--- config.mk ---
export PLATFORM = ihp-sg13g2
export DESIGN_NAME = uart_tx_flat
export DESIGN_NICKNAME = d
export VERILOG_FILES = /design/src/rtl/uart_pkg.sv /design/src/rtl/uart_tx_if.sv /design/src/rtl/uart_baud_gen.sv /design/src/rtl/uart_tx.sv /design/src/flat_wrapper.sv
export SDC_FILE = /design/constraint.sdc
export NUM_CORES = 1
export LEC_CHECK = 0
export BUFFER_PORTS_ARGS = -buffer_cell sg13g2_buf_2
export CAP_MARGIN = 0
export CORE_MARGIN = 30
export CORE_UTILIZATION = 56
export CTS_CLUSTER_DIAMETER = 200
export DETAILED_ROUTE_END_ITERATION = 6
export HOLD_SLACK_MARGIN = 0.03
export MAX_ROUTING_LAYER = Metal4
export PLACE_DENSITY_LB_ADDON = 0.3
export SYNTH_ARGS = -nofsm -noshare
export SYNTH_HDL_FRONTEND = slang
export SYNTH_SLANG_ARGS = --single-unit
--- constraint.sdc ---
create_clock -name clk -period 1.75 [get_ports clk]
set_clock_uncertainty 0.15 [all_clocks]
set_input_delay 0.175 -clock clk [delete_from_list [all_inputs] [get_ports clk]]
set_output_delay 0.175 -clock clk [all_outputs]
set_load 0.02 [all_outputs]
--- src/rtl/uart_pkg.sv ---
// -----------------------------------------------------------------------------
// uart_pkg
// Shared UART definitions used by the transmitter (and the matching receiver):
//   - uart_state_e  : frame state encoding (IDLE, START, DATA, PARITY, STOP)
//   - UART_DATA_BITS: data bits per frame (8)
//   - cnt_w()       : width of a counter that must hold 0..DIV-1
// No ports (package).
// -----------------------------------------------------------------------------
package uart_pkg;

    localparam int UART_DATA_BITS = 8;

    typedef enum logic [2:0] {
        ST_IDLE   = 3'd0,
        ST_START  = 3'd1,
        ST_DATA   = 3'd2,
        ST_PARITY = 3'd3,
        ST_STOP   = 3'd4
    } uart_state_e;

    // Width of a counter running 0..div-1; never narrower than one bit.
    function automatic int cnt_w(input int div);
        return (div <= 2) ? 1 : $clog2(div);
    endfunction

endpackage

--- src/rtl/uart_tx_if.sv ---
// -----------------------------------------------------------------------------
// uart_tx_if
// Byte-producer <-> transmitter handshake plus the serial line.
//   in     [7:0] byte to send, valid only while in_stb=1
//   in_stb       one-cycle write strobe
//   out          serial line, idle high
//   ready        holding register empty (registered)
//   busy         frame in progress or byte held (registered)
//   ovf          one-cycle pulse: strobe arrived while ready=0, byte dropped
// Modports: master = byte producer, slave = transmitter.
// -----------------------------------------------------------------------------
interface uart_tx_if;

    logic [7:0] in;
    logic       in_stb;
    logic       out;
    logic       ready;
    logic       busy;
    logic       ovf;

    modport master (
        output in,
        output in_stb,
        input  out,
        input  ready,
        input  busy,
        input  ovf
    );

    modport slave (
        input  in,
        input  in_stb,
        output out,
        output ready,
        output busy,
        output ovf
    );

endinterface

--- src/rtl/uart_baud_gen.sv ---
// -----------------------------------------------------------------------------
// uart_baud_gen
// Bit-period timer: counts 0..DIV-1 and flags the last cycle of each bit.
// Ports:
//   clk     in  system clock, rising edge
//   rst_n   in  synchronous reset, active-low
//   i_clr   in  synchronous clear; holds the count at 0 (line idle)
//   o_tick  out one-cycle pulse on the final cycle of a bit period
// Parameter DIV: clk cycles per bit (>= 2).
// -----------------------------------------------------------------------------
module uart_baud_gen
    import uart_pkg::*;
#(
    parameter int DIV = 5
) (
    input  logic clk,
    input  logic rst_n,
    input  logic i_clr,
    output logic o_tick
);

    localparam int            CW   = cnt_w(DIV);
    localparam logic [CW-1:0] LAST = CW'(DIV - 1);

    logic [CW-1:0] r_cnt;
    logic          w_last;

    assign w_last = (r_cnt == LAST);

    always_ff @(posedge clk) begin
        if (!rst_n) begin
            r_cnt <= '0;
        end else if (i_clr || w_last) begin
            r_cnt <= '0;
        end else begin
            r_cnt <= r_cnt + 1'b1;
        end
    end

    // Held in clear while idle, so the first bit of a frame gets a full period.
    assign o_tick = w_last & ~i_clr;

endmodule

--- src/rtl/uart_tx.sv ---
// -----------------------------------------------------------------------------
// uart_tx
// Serial UART transmitter (8N1 by default). Bytes are written by a one-cycle
// strobe into a single holding register; while a frame is on the line the next
// byte can already be held, so frames follow each other with no idle gap.
// Ports:
//   clk    in   system clock, rising edge
//   rst_n  in   synchronous reset, active-low (aborts any frame in flight)
//   bus    slave modport of uart_tx_if (in, in_stb, out, ready, busy, ovf)
// Parameters:
//   DIV         clk cycles per bit (>= 2)
//   PARITY_ODD  parity sense, present only with UART_TX_PARITY_EN (0 even, 1 odd)
// Configuration macro:
//   UART_TX_PARITY_EN  adds a parity bit after data bit 7 (8E1 / 8O1).
// -----------------------------------------------------------------------------
module uart_tx
    import uart_pkg::*;
#(
    parameter int DIV = 5
`ifdef UART_TX_PARITY_EN
    , parameter bit PARITY_ODD = 1'b0
`endif
) (
    input  logic      clk,
    input  logic      rst_n,
    uart_tx_if.slave  bus
);

    uart_state_e r_state, w_state_n;
    logic [UART_DATA_BITS-1:0] r_hold, w_hold_n;
    logic [UART_DATA_BITS-1:0] r_shreg, w_shreg_n;
    logic [2:0] r_bitcnt, w_bitcnt_n;
    logic r_ready, w_ready_n;
    logic r_busy, w_busy_n;
    logic r_ovf, w_ovf_n;
    logic w_load;
    logic w_tick;
    logic w_clr;
    logic w_out;
`ifdef UART_TX_PARITY_EN
    logic r_par, w_par_n;
`endif

    assign w_clr = (r_state == ST_IDLE);

    uart_baud_gen #(
        .DIV (DIV)
    ) u_baud (
        .clk    (clk),
        .rst_n  (rst_n),
        .i_clr  (w_clr),
        .o_tick (w_tick)
    );

    // Next-state and next-register logic.
    always_comb begin
        w_state_n  = r_state;
        w_hold_n   = r_hold;
        w_shreg_n  = r_shreg;
        w_bitcnt_n = r_bitcnt;
        w_ready_n  = r_ready;
        w_load     = 1'b0;
        // ready is the pre-edge value: a strobe while it is low is dropped even
        // if the holding register happens to drain in this same cycle.
        w_ovf_n    = bus.in_stb & ~r_ready;

        case (r_state)
            ST_IDLE: begin
                if (!r_ready) begin
                    w_state_n = ST_START;
                    w_load    = 1'b1;
                end
            end
            ST_START: begin
                if (w_tick) begin
                    w_state_n = ST_DATA;
                end
            end
            ST_DATA: begin
                if (w_tick) begin
                    w_shreg_n = {1'b0, r_shreg[UART_DATA_BITS-1:1]};
                    if (r_bitcnt == 3'd7) begin
                        w_bitcnt_n = 3'd0;
`ifdef UART_TX_PARITY_EN
                        w_state_n  = ST_PARITY;
`else
                        w_state_n  = ST_STOP;
`endif
                    end else begin
                        w_bitcnt_n = r_bitcnt + 3'd1;
                    end
                end
            end
`ifdef UART_TX_PARITY_EN
            ST_PARITY: begin
                if (w_tick) begin
                    w_state_n = ST_STOP;
                end
            end
`endif
            ST_STOP: begin
                if (w_tick) begin
                    // A held byte starts straight away: no idle cycle between frames.
                    if (!r_ready) begin
                        w_state_n = ST_START;
                        w_load    = 1'b1;
                    end else begin
                        w_state_n = ST_IDLE;
                    end
                end
            end
            default: begin
                w_state_n = ST_IDLE;
            end
        endcase

        if (w_load) begin
            w_shreg_n = r_hold;
            w_ready_n = 1'b1;
        end

        // Acceptance never coincides with a load: a load needs ready=0.
        if (bus.in_stb && r_ready) begin
            w_hold_n  = bus.in;
            w_ready_n = 1'b0;
        end

        w_busy_n = ~w_ready_n | (w_state_n != ST_IDLE);
    end

`ifdef UART_TX_PARITY_EN
    always_comb begin
        w_par_n = r_par;
        if (w_load) begin
            w_par_n = (^r_hold) ^ PARITY_ODD;
        end
    end
`endif

    // Control state.
    always_ff @(posedge clk) begin
        if (!rst_n) begin
            r_state  <= ST_IDLE;
            r_bitcnt <= 3'd0;
            r_ready  <= 1'b1;
            r_busy   <= 1'b0;
            r_ovf    <= 1'b0;
        end else begin
            r_state  <= w_state_n;
            r_bitcnt <= w_bitcnt_n;
            r_ready  <= w_ready_n;
            r_busy   <= w_busy_n;
            r_ovf    <= w_ovf_n;
        end
    end

    // Data registers; their contents are only observed under valid control state.
    always_ff @(posedge clk) begin
        r_hold  <= w_hold_n;
        r_shreg <= w_shreg_n;
`ifdef UART_TX_PARITY_EN
        r_par   <= w_par_n;
`endif
    end

    // Line value decoded from registered state, so it is glitch-free per bit.
    always_comb begin
        w_out = 1'b1;
        case (r_state)
            ST_START: w_out = 1'b0;
            ST_DATA:  w_out = r_shreg[0];
`ifdef UART_TX_PARITY_EN
            ST_PARITY: w_out = r_par;
`endif
            default:  w_out = 1'b1;
        endcase
    end

    assign bus.out   = w_out;
    assign bus.ready = r_ready;
    assign bus.busy  = r_busy;
    assign bus.ovf   = r_ovf;

endmodule

--- src/flat_wrapper.sv ---
// flat-port wrapper written by rule: the top's interface ports become plain ports
module uart_tx_flat import uart_pkg::*;
#(
    parameter int DIV = 5

)
  (clk, rst_n, bus_in, bus_in_stb, bus_out, bus_ready, bus_busy, bus_ovf);
  uart_tx_if bus_i ();
  input  logic clk;
  input  logic rst_n;
  input wire logic [$bits(bus_i.in)-1:0] bus_in;
  input wire logic [$bits(bus_i.in_stb)-1:0] bus_in_stb;
  output wire logic [$bits(bus_i.out)-1:0] bus_out;
  output wire logic [$bits(bus_i.ready)-1:0] bus_ready;
  output wire logic [$bits(bus_i.busy)-1:0] bus_busy;
  output wire logic [$bits(bus_i.ovf)-1:0] bus_ovf;
  assign bus_i.in = bus_in;
  assign bus_i.in_stb = bus_in_stb;
  assign bus_out = bus_i.out;
  assign bus_ready = bus_i.ready;
  assign bus_busy = bus_i.busy;
  assign bus_ovf = bus_i.ovf;
  uart_tx #(.DIV(DIV)) u_core (.clk(clk), .rst_n(rst_n), .bus(bus_i));
endmodule
---- Word level (Yosys, flattened, before mapping) ----
Cells that the tools add are included.
cells by class
  add/sub/neg operators ................... 2
  equal/unequal tests ..................... 5
  mux-type cells .......................... 17
  bitwise operators ....................... 7
  reductions and logical operators ........ 9
operators by type and width
  operator                                       count
  2-to-1 mux 8 bit                               3
  2-to-1 mux 3 bit                               6
  case mux 3 bit (4 select lines)                1
  == test 3 bit, second input constant           3
  adder 3 x 1 -> 3 bit, second input constant    2
  2-to-1 mux 1 bit                               5
  inverter 1 bit                                 4
  case mux 1 bit (2 select lines)                2
  AND reduction 2 bit                            2
  nonzero test 2 bit                             2
  == test 3 x 1 -> 1 bit, second input constant  1
  == test 3 x 2 -> 1 bit, second input constant  1
  logical NOT 3 bit                              1
  nonzero test 3 bit                             1
  bitwise AND 1 bit                              2
  OR reduction 2 bit                             1
  logical AND 1 bit                              1
  logical OR 1 bit                               1
  OR 1 bit                                       1
word-level totals
  register bits ........................... 28
  input port bits ......................... 11
  output and inout port bits .............. 4

---- Depth between registers and ports, before layout ----
Gate-level depths: netlist (run 1).
  depth after elaboration ................. 9
  mapped depth ............................ 7
  gate-level depth less buffers ........... 5

---- By module ----
From an unflattened synthesis (run 1), not the netlist that was laid out.
second synthesis, totals
  cells, all modules ...................... 110
  area, all modules ....................... 2,376.9 um^2
modules (own cells, without submodules)
  module         times used  cells an instance  area an instance (um^2)
  uart_tx        1           95                 2,099.3
  uart_baud_gen  1           15                 277.6

---- Worst setup path after synthesis (run 1) ----
No wires, ideal clock.
  kind .................................... reg2reg
  start ................................... register u_core.r_state[0]
  end ..................................... register u_core.r_bitcnt[2]
  setup time .............................. 0.121 ns
  arrival ................................. 0.947 ns
  required time ........................... 1.479 ns
  path slack .............................. 0.532 ns
  stages on the path, launching flop included .. 6
  path buffers ............................ 0
  path through ............................ dfrbpq_1 -> nand2b_2 -> nor4_2 -> nand3_1 -> xor2_1 -> nor2_1
between the ends
  word-level cells in the longest chain between the ends .. 4
  elaborated cells on any way between the ends .. 5
  those cells by class .................... 1 x eq/ne; 2 x bitwise; 2 x reduce/logical
ends and longest elaborated chain
  element                          RTL line             text
  start, declared                  uart_tx.sv:29        uart_state_e r_state, w_state_n;
  start signal, assigned           uart_tx.sv:149       r_state <= w_state_n;
  logical NOT 3 bit                uart_tx.sv:44        assign w_clr = (r_state == ST_IDLE);
  inverter 1 bit                   uart_baud_gen.sv:41  assign o_tick = w_last & ~i_clr;
  bitwise AND 1 bit                uart_baud_gen.sv:41
  AND reduction 2 bit (no line) *  -
  end signal, assigned             uart_tx.sv:150       r_bitcnt <= w_bitcnt_n;
  end, declared                    uart_tx.sv:32        logic [2:0] r_bitcnt, w_bitcnt_n;
Every way passes the cells marked *; elsewhere a longest branch is shown, timed or not.
A chain may end at the register's enable or synchronous reset.

---- Worst setup path in the final report (run 1) ----
  start ................................... register u_core.r_state[0]
  end ..................................... register u_core.r_shreg[1]
between the ends
  word-level cells in the longest chain between the ends .. 7
  elaborated cells on any way between the ends .. 11
  those cells by class .................... 2 x eq/ne; 3 x mux; 2 x bitwise; 4 x reduce/logical
ends and longest elaborated chain
  element                          RTL line                      text
  logical NOT 3 bit                uart_tx.sv:44, uart_tx.sv:67
  inverter 1 bit                   uart_baud_gen.sv:41
  bitwise AND 1 bit                uart_baud_gen.sv:41
  2-to-1 mux 1 bit                 uart_tx.sv:102                if (w_tick) begin
  case mux 1 bit (2 select lines)  uart_tx.sv:67                 case (r_state)
  nonzero test 2 bit (no line)     -
  AND reduction 2 bit (no line)    -
  end signal, assigned             uart_tx.sv:160                r_shreg <= w_shreg_n;
  end, declared                    uart_tx.sv:31                 logic [UART_DATA_BITS-1:0] r_shreg, w_shreg_n;
Several ways; a longest one is shown, not always the timed one.

==> flow_summary.ini, run 1 <==
[sta]
worstMarginPinSlew_ns = 0.356
rsz0062_at_grt = no
setup_viol = 0
fmax_mhz = 690
finalCriticalPeriod_ns = 1.45
hold_viol_final = 0
fin_setup_tns_ns = 0
period_share_pct = 82.8
drv_fanout = 0
maxSlewViolCount = 0
maxSlewHeadroom_pct = 85.8

[run_status]
outcome = finished clean

[final_layout]
seqCellArea_mm2 = 0.00137
synthToLayoutAreaGrowth_pct = 21.9
antenna_cells = 0
final_cells = 180
nets = 193
multiInputGateArea_um2 = 875
fillCellCount = 194
layout_common_cells = dfrbpq_1, tiehi, buf_2
drive_above_1_share_pct = 12.2
utilization_pct = 68.9

[global_routing]
grt_util_all_layers_pct = 4.97
antenna_found_initial = 0
grt_pass1_vias = 1003
grt_max_degree = 9
gr-total-overflow = 0
grt_pass1_wl_um = 6160

[critical_path]
start_kind = flip-flop
crit_family = simple AND/OR/NAND/NOR gates
crit_type = reg2reg
path_buf_inv = 1
cp_cell_sequence = nand2b_2 > nor4_2 > buf_1 > a21oi_1 > o21ai_1
crit_path_top_delay_cell = nor4_2
worstPathArrival_ns = 1.36
cp-end-kind = flip-flop
crit_required_ns = 1.66
path_max_fanout = 8
slowest_delay_ns = 0.33

[place]
dp_cells = 165
hpwl_um = 2960
portBuffers = 14
place_congestion = 0.585

[route]
wire_per_inst_um = 21.0
drt-total-wl_um = 3790
drtIter0Drc = 47
dr_wl_metal4_um = 225
num_vias = 1040
dr.pass1.iters = 4
wl_metal3_um = 1530
via_per_inst = 5.78
drc = 0
wl_metal2_um = 2040
ant_nets = 0

[min_path]
hold_class = reg2reg

[floorplan]
core_mm2 = 0.00413
start_util_pct = 56.5
die_w_um = 125
die-area_mm2 = 0.0155
die_y_um = 125
num_io_pins = 15
num_tap_cells = 0
row_count = 17

[cts]
htreeDepth = 2
clock_sinks = 28
clock_latency_ns = 0.20
cts_buffer_depth = 2
numCtsBuffers = 5
tritoncts = built
root_buffer = buf_2
clk_pin_slew_ns = 0.08

[yosys]
synth_top_area_share_pct = 58.7
syn_area_per_cell_um2 = 18.8
synth_seq_cells = 28
synthCells = 124
synth_area_leader_cell = dfrbpq_1
yosysSeqAreaShare_pct = 58.7
synth_area_leaders = dfrbpq_1, mux2_1, o21ai_1
synth.yosys.warnings = 1
synth.distinct_cells = 25
netlist_area_mm2 = 0.00234

[pwr]
p_leak_uw = 0.0959
peakVddDrop_mv = 3.52
cellPowerDensity_mw_per_mm2 = 464

[run]
cap_violations = 0
## sequential cells by signal, summed over array words and instances, names as in the netlist
| name | count |
|---|---|
| u_core.u_baud.r_cnt | 3 |
| u_core.r_bitcnt | 3 |
| u_core.r_state | 3 |
| u_core.bus.busy | 1 |
| u_core.bus.ovf | 1 |
| u_core.r_shreg | 8 |
| u_core.r_hold | 8 |
| u_core.bus.ready | 1 |
## through the flow
stage	total power [uW]	setup slack, ns	cell area [um^2]	hold WS [ns]
6_report	1320	0.301	2850	0.144
5_1_grt	1370	0.171	2850	0.172
4_1_cts	1330	0.314	2850	0.145
3_5_place_dp	1150	0.348	2640	0.126
3_3_place_gp	1140	0.397	2640	0.121
2_1_floorplan	1100	0.532	2530	0.106
## where the power goes
group	switching, uW	internal, uW	total (uW)
clock	120	57.6	178
sequential	33.0	966	999
combinational	64.5	78.2	143
total	218	1100	1320
## cell type report
type                            count  share of cell area (%)
Tie cell                           28                    7.14
Sequential cell                    28                    48.2
Clock buffer                        5                    1.59
Inverter                            6                    1.15
Timing Repair Buffer               28                    11.2
Multi-Input combinational cell     85                    30.7
## path summary, 6_finish.rpt
| path | startpoint | end | slack, ns | depth (start not counted) |
|---|---|---|---|---|
| worst max register to register | u_core.r_state[0] | u_core.r_shreg[1] | 0.30 | 5 |
| worst min register to register | u_core.r_hold[2] | u_core.r_shreg[2] | 0.14 | 2 |
| worst max-delay path | u_core.r_state[0] | u_core.r_shreg[1] | 0.30 | 5 |
| worst min-delay path | u_core.r_hold[2] | u_core.r_shreg[2] | 0.14 | 2 |
## cell usage after synthesis
library cell	count
o21ai_1	12
nand2b_1	3
nor4_2	1
xor2_1	3
a22oi_1	2
nand2b_2	2
dfrbpq_1	28
buf_2	2
tiehi	1
nor2b_1	6
a21o_1	1
nand3b_1	3
a21oi_1	6
nor2_1	7
mux2_1	8
inv_1	6
buf_1	1
buf_8	1
and2_1	1
nand2_1	14
nor3_1	9
nand3_1	4
xnor2_1	1
and3_1	1
nand4_1	1
## kinds of logic after synthesis
kind of cell	count (synthesis)	synth area share [%]
flops	28	58.7
compound gates	21	8.47
other cells	1	0.311
xor+xnor	4	2.49
mux	8	6.22
buf+inv	10	3.50
simple gates	52	20.3
## metal layers
metal   GRT usage (%)  vias to the layer above  share of wire [%]
Metal4              0                        0                5.9
Metal3           5.26                       40                 40
Metal1              -                      528                  -
Metal5              -                        -                  0
Metal2           9.57                      472                 54
## repair_timing
action                    4_1_cts  5_1_grt
setup buffers                   0        0
hold buffers                   10        0
resized for setup               0        0
hold endpoints to repair       14        0
## worst register-to-register path, stage delays in order (launching register included)
cell and delay, ns:
dfrbpq_1 0.25, nand2b_2 0.17, nor4_2 0.33, buf_1 0.20
a21oi_1 0.09, o21ai_1 0.11
(Power assumes the default switching activity.)
==> run 2, diff against run 1 <==
- clock period: 1.75 -> 1.5 ns (I/O delays scaled with it)
==> run 2 against run 1 <==
Against the previous run: clock power increased by 14%; sequential cell count unchanged; first-iteration DRC count decreased by 21%; final area increased by 0.32%; worst setup slack got worse by 0.14 ns; die area unchanged; final cell count increased by 0.56%; largest power group unchanged.
==> flow_summary.ini, run 2 (synthesis results as in run 1) <==
[run_status]
outcome = finished clean

[critical_path]
crit_path_top_delay_cell = nor4_2
start_kind = flip-flop
cp_cell_sequence = nand2b_2 > nor4_2 > buf_1 > nor2b_1 > a21oi_1 > o21ai_1
r2r_cells = 6
crit_required_ns = 1.44
slowest_delay_ns = 0.29
worstPathArrival_ns = 1.28
path_max_fanout = 8
crit_type = reg2reg
cp-end-kind = flip-flop

[floorplan]
row_count = 17
die-area_mm2 = 0.0155
num_io_pins = 15
die_y_um = 125
num_tap_cells = 0
start_util_pct = 56.5
core_mm2 = 0.00413
die_w_um = 125

[sta]
fin_setup_tns_ns = 0
drv_fanout = 0
rsz0062_at_grt = no
fmax_mhz = 748
setup_ws_ns = 0.163
maxSlewViolCount = 0
maxSlewHeadroom_pct = 86.6
period_share_pct = 89.1
worstMarginPinSlew_ns = 0.336
setup_viol = 0
finalCriticalPeriod_ns = 1.34
hold_viol_final = 0

[cts]
clk_pin_slew_ns = 0.07
clock_latency_ns = 0.21
htreeDepth = 2
clock_sinks = 28
root_buffer = buf_2
tritoncts = built
cts_buffer_depth = 2
numCtsBuffers = 5
postCtsSetupBuffers = 0

[final_layout]
layout_common_cells = dfrbpq_1, tiehi, buf_2
antenna_cells = 0
nets = 194
drive_above_1_share_pct = 12.7
synthToLayoutAreaGrowth_pct = 22.3
reg.largest.list = u_core.r_hold x8, u_core.r_shreg x8

[route]
drt-total-wl_um = 3590
wire_per_inst_um = 19.8
via_per_inst = 5.31
ant_nets = 0
num_vias = 961
dr.pass1.iters = 4
drtIter0Drc = 37
drc = 0

[min_path]
hold-path-cell-count = 2
hold_class = reg2reg

[run]
cap_violations = 0

[global_routing]
grt_pass1_wl_um = 6000
antenna_found_initial = 0
gr-total-overflow = 0
grt_pass1_vias = 976
grt_util_all_layers_pct = 4.83
grt_max_degree = 9

[place]
pre_cts_ws_ns = 0.180
hpwl_um = 2780
place_congestion = 0.592
portBuffers = 14

[pwr]
peakVddDrop_mv = 3.97
p_leak_uw = 0.0945
cellPowerDensity_mw_per_mm2 = 537
-- run 2: worst max-delay path, delay by kind of cell (launching register included) --
| kind | cells | cell delay [ns] |
|---|---|---|
| compound gates | 2 | 0.15 |
| flops | 1 | 0.24 |
| simple gates | 3 | 0.50 |
| buf+inv | 1 | 0.19 |
-- run 2: per-stage QoR --
stage	util (%)	instance area (um^2)	power [uW]	instances	hold slack, ns
2_1_floorplan	-	2530	1290	151	0.0807
5_1_grt	69.1	2860	1600	181	0.161
3_5_place_dp	64.0	2650	1330	166	0.128
6_report	69.1	2860	1530	181	0.141
4_1_cts	69.1	2860	1550	181	0.143
3_3_place_gp	64.0	2650	1330	166	0.124
-- run 2: repair_timing --
| action | 4_1_cts | 5_1_grt |
|---|---|---|
| gates resized for setup | 0 | 0 |
| endpoints found under the hold margin | 15 | 0 |
| hold buffers | 10 | 0 |
-- run 2: final timing paths --
check / end / slack, ns / from
max: u_core.r_shreg[4] / 0.16 / u_core.r_state[0]
min reg2reg: u_core.r_shreg[5] / 0.14 / u_core.r_hold[5]
max reg2reg: u_core.r_shreg[4] / 0.16 / u_core.r_state[0]
min: u_core.r_shreg[5] / 0.14 / u_core.r_hold[5]
-- run 2: cell type report --
class | count | area, um^2
Clock buffer | 5 | 45.4
Inverter | 6 | 32.7
Tie cell | 28 | 203
Sequential cell | 28 | 1370
Fill cell | 201 | 1280
Multi-Input combinational cell | 85 | 875
Timing Repair Buffer | 29 | 328
-- run 2: per-layer routing --
metal	GRT usage, %	routed length (um)	vias up
Metal3	5.05	1480	23
Metal5	-	0	-
Metal4	0	78	0
Metal1	-	-	527
Metal2	9.37	2030	411
-- run 2: where the power goes --
group | switching [uW] | internal (uW) | total (uW)
Combinational | 73.7 | 91.8 | 166
Sequential | 38.1 | 1130 | 1170
Clock | 136 | 67.0 | 203
==> run 3, diff against run 2 <==
- CORE_UTILIZATION: 56 -> 29
==> run 3 against run 2 <==
Against the previous run: final area is 2.0% higher; sequential power hardly changed; via count is 3.6% lower; count of clock-buffer cells in the layout stayed put; sequential share of layout area is 0.96 points lower; first-iteration DRC count is 22% higher; fmax is 6.1% higher; register-to-register slack better by 0.08 ns; critical path type unchanged; largest power group unchanged.
==> flow_summary.ini, run 3 (synthesis results as in run 1) <==
[run_status]
outcome = finished clean

[route]
num_vias = 926
drt-total-wl_um = 3570
dr.pass1.iters = 4
drc = 0
wire_per_inst_um = 19.5
drtIter0Drc = 45
ant_nets = 0
via_per_inst = 5.06

[cts]
htreeDepth = 2
cts_hold_buf = 10
postCtsSetupBuffers = 0
clock_latency_ns = 0.19
root_buffer = buf_4
cts_buffer_depth = 2
tritoncts = built
clock_sinks = 28
cts-resized-gates = 0
clk_pin_slew_ns = 0.05
numCtsBuffers = 5

[sta]
fin_setup_tns_ns = 0
hold_viol_final = 0
setup_viol = 0
fmax_mhz = 793
finalCriticalPeriod_ns = 1.26
maxSlewHeadroom_pct = 85.4
worstMarginPinSlew_ns = 0.367
rsz0062_at_grt = no
drv_fanout = 0
period_share_pct = 84.0
maxSlewViolCount = 0

[floorplan]
num_io_pins = 15
num_tap_cells = 0
start_util_pct = 30.1
row_count = 23
core_mm2 = 0.00776
die_y_um = 150
die-area_mm2 = 0.0224
die_w_um = 150

[critical_path]
crit_path_top_delay_cell = dfrbpq_1
path_buf_inv = 1
crit_family = simple AND/OR/NAND/NOR gates
start_kind = flip-flop
crit_type = reg2reg
path_max_fanout = 6
r2r_end = u_core.r_shreg[2]
r2r_cells = 6
crit_required_ns = 1.41
r2r-start = u_core.u_baud.r_cnt[1]
cpMostUsedCell = o21ai_1
slowest_delay_ns = 0.20
worstPathArrival_ns = 1.17
ff2ff_setup_slack_ns = 0.24
cp_cell_sequence = nand2b_2 > o21ai_1 > and2_1 > buf_1 > nand2_1 > o21ai_1
cp-end-kind = flip-flop

[min_path]
hold-path-cell-count = 2
hold_class = reg2reg
hold_path_startpoint = u_core.r_hold[4]
hold_end = u_core.r_shreg[4]

[final_layout]
antenna_cells = 0
fillCellCount = 501
reg.largest.list = u_core.r_hold x8, u_core.r_shreg x8
design_area_mm2 = 0.00291
synthToLayoutAreaGrowth_pct = 24.8
layout_common_cells = dfrbpq_1, tiehi, buf_2
nets = 196
drive_above_1_share_pct = 13.1

[pwr]
peakVddDrop_mv = 14.4
p_leak_uw = 0.315
cellPowerDensity_mw_per_mm2 = 549
fin_total_pwr_uw = 1600

[run]
cap_violations = 0

[place]
portBuffers = 14
place_congestion = 0.588
hpwl_um = 2860
dpl_cell_area_mm2 = 0.00268

[global_routing]
grt_pass1_wl_um = 5970
grt_pass1_vias = 1041
grt_max_degree = 9
antenna_found_initial = 0
gr-total-overflow = 0
grt_util_all_layers_pct = 3.33
==> run 3: cell types whose count changed in the layout (fill, tap and decap cells not counted), sizes merged <==
cell	change
buf	+2
==> run 3: power by group <==
part,switching (uW),internal (uW)
sequential,35.4,1130
combinational,72.3,92.2
clock,143,123
==> run 3: layout make-up <==
| type | count | area [um^2] | area share (%) |
|---|---|---|---|
| Timing Repair Buffer | 31 | 359 | 12.3 |
| Multi-Input combinational cell | 85 | 875 | 30.0 |
| Clock buffer | 5 | 72.6 | 2.49 |
| Inverter | 6 | 32.7 | 1.12 |
| Sequential cell | 28 | 1370 | 47.1 |
| Tie cell | 28 | 203 | 6.97 |
==> run 3: how the worst max path moves through the flow <==
stage,start,end,slack (ns),depth (start not counted)
2_1_floorplan,u_core.r_state[0],u_core.r_bitcnt[2],0.28,5
3_3_place_gp,u_core.u_baud.r_cnt[1],u_core.r_shreg[5],0.28,6
3_5_place_dp,u_core.u_baud.r_cnt[1],u_core.r_shreg[2],0.26,6
4_1_cts,u_core.u_baud.r_cnt[1],u_core.r_shreg[2],0.23,6
5_1_grt,u_core.u_baud.r_cnt[1],u_core.r_shreg[2],0.13,6
6_report,u_core.u_baud.r_cnt[1],u_core.r_shreg[2],0.24,6
==> run 3: metal layers <==
metal / up-vias / GRT usage (%) / wire length, um
Metal1: 537 / - / -
Metal2: 383 / 5.51 / 1940
Metal3: 6 / 4.19 / 1600
Metal4: 0 / 0.0412 / 38
Metal5: - / - / 0
==> run 3: worst reg2reg max path, stage delays in order (launching register included) <==
cell and delay, ns:
dfrbpq_1 0.20, nand2b_2 0.17, o21ai_1 0.17, and2_1 0.17, buf_1 0.14, nand2_1 0.09, o21ai_1 0.05
==> run 3: per-stage QoR <==
| stage | setup slack [ns] | std cells | util (%) | hold WS (ns) |
|---|---|---|---|---|
| finish | 0.240 | 183 | 37.5 | 0.137 |
| detailed placement | 0.262 | 168 | 34.5 | 0.130 |
| global route | 0.132 | 183 | 37.5 | 0.156 |
| floorplan | 0.282 | 151 | - | 0.0807 |
| CTS | 0.234 | 183 | 37.5 | 0.144 |
| global placement | 0.278 | 168 | 34.5 | 0.126 |
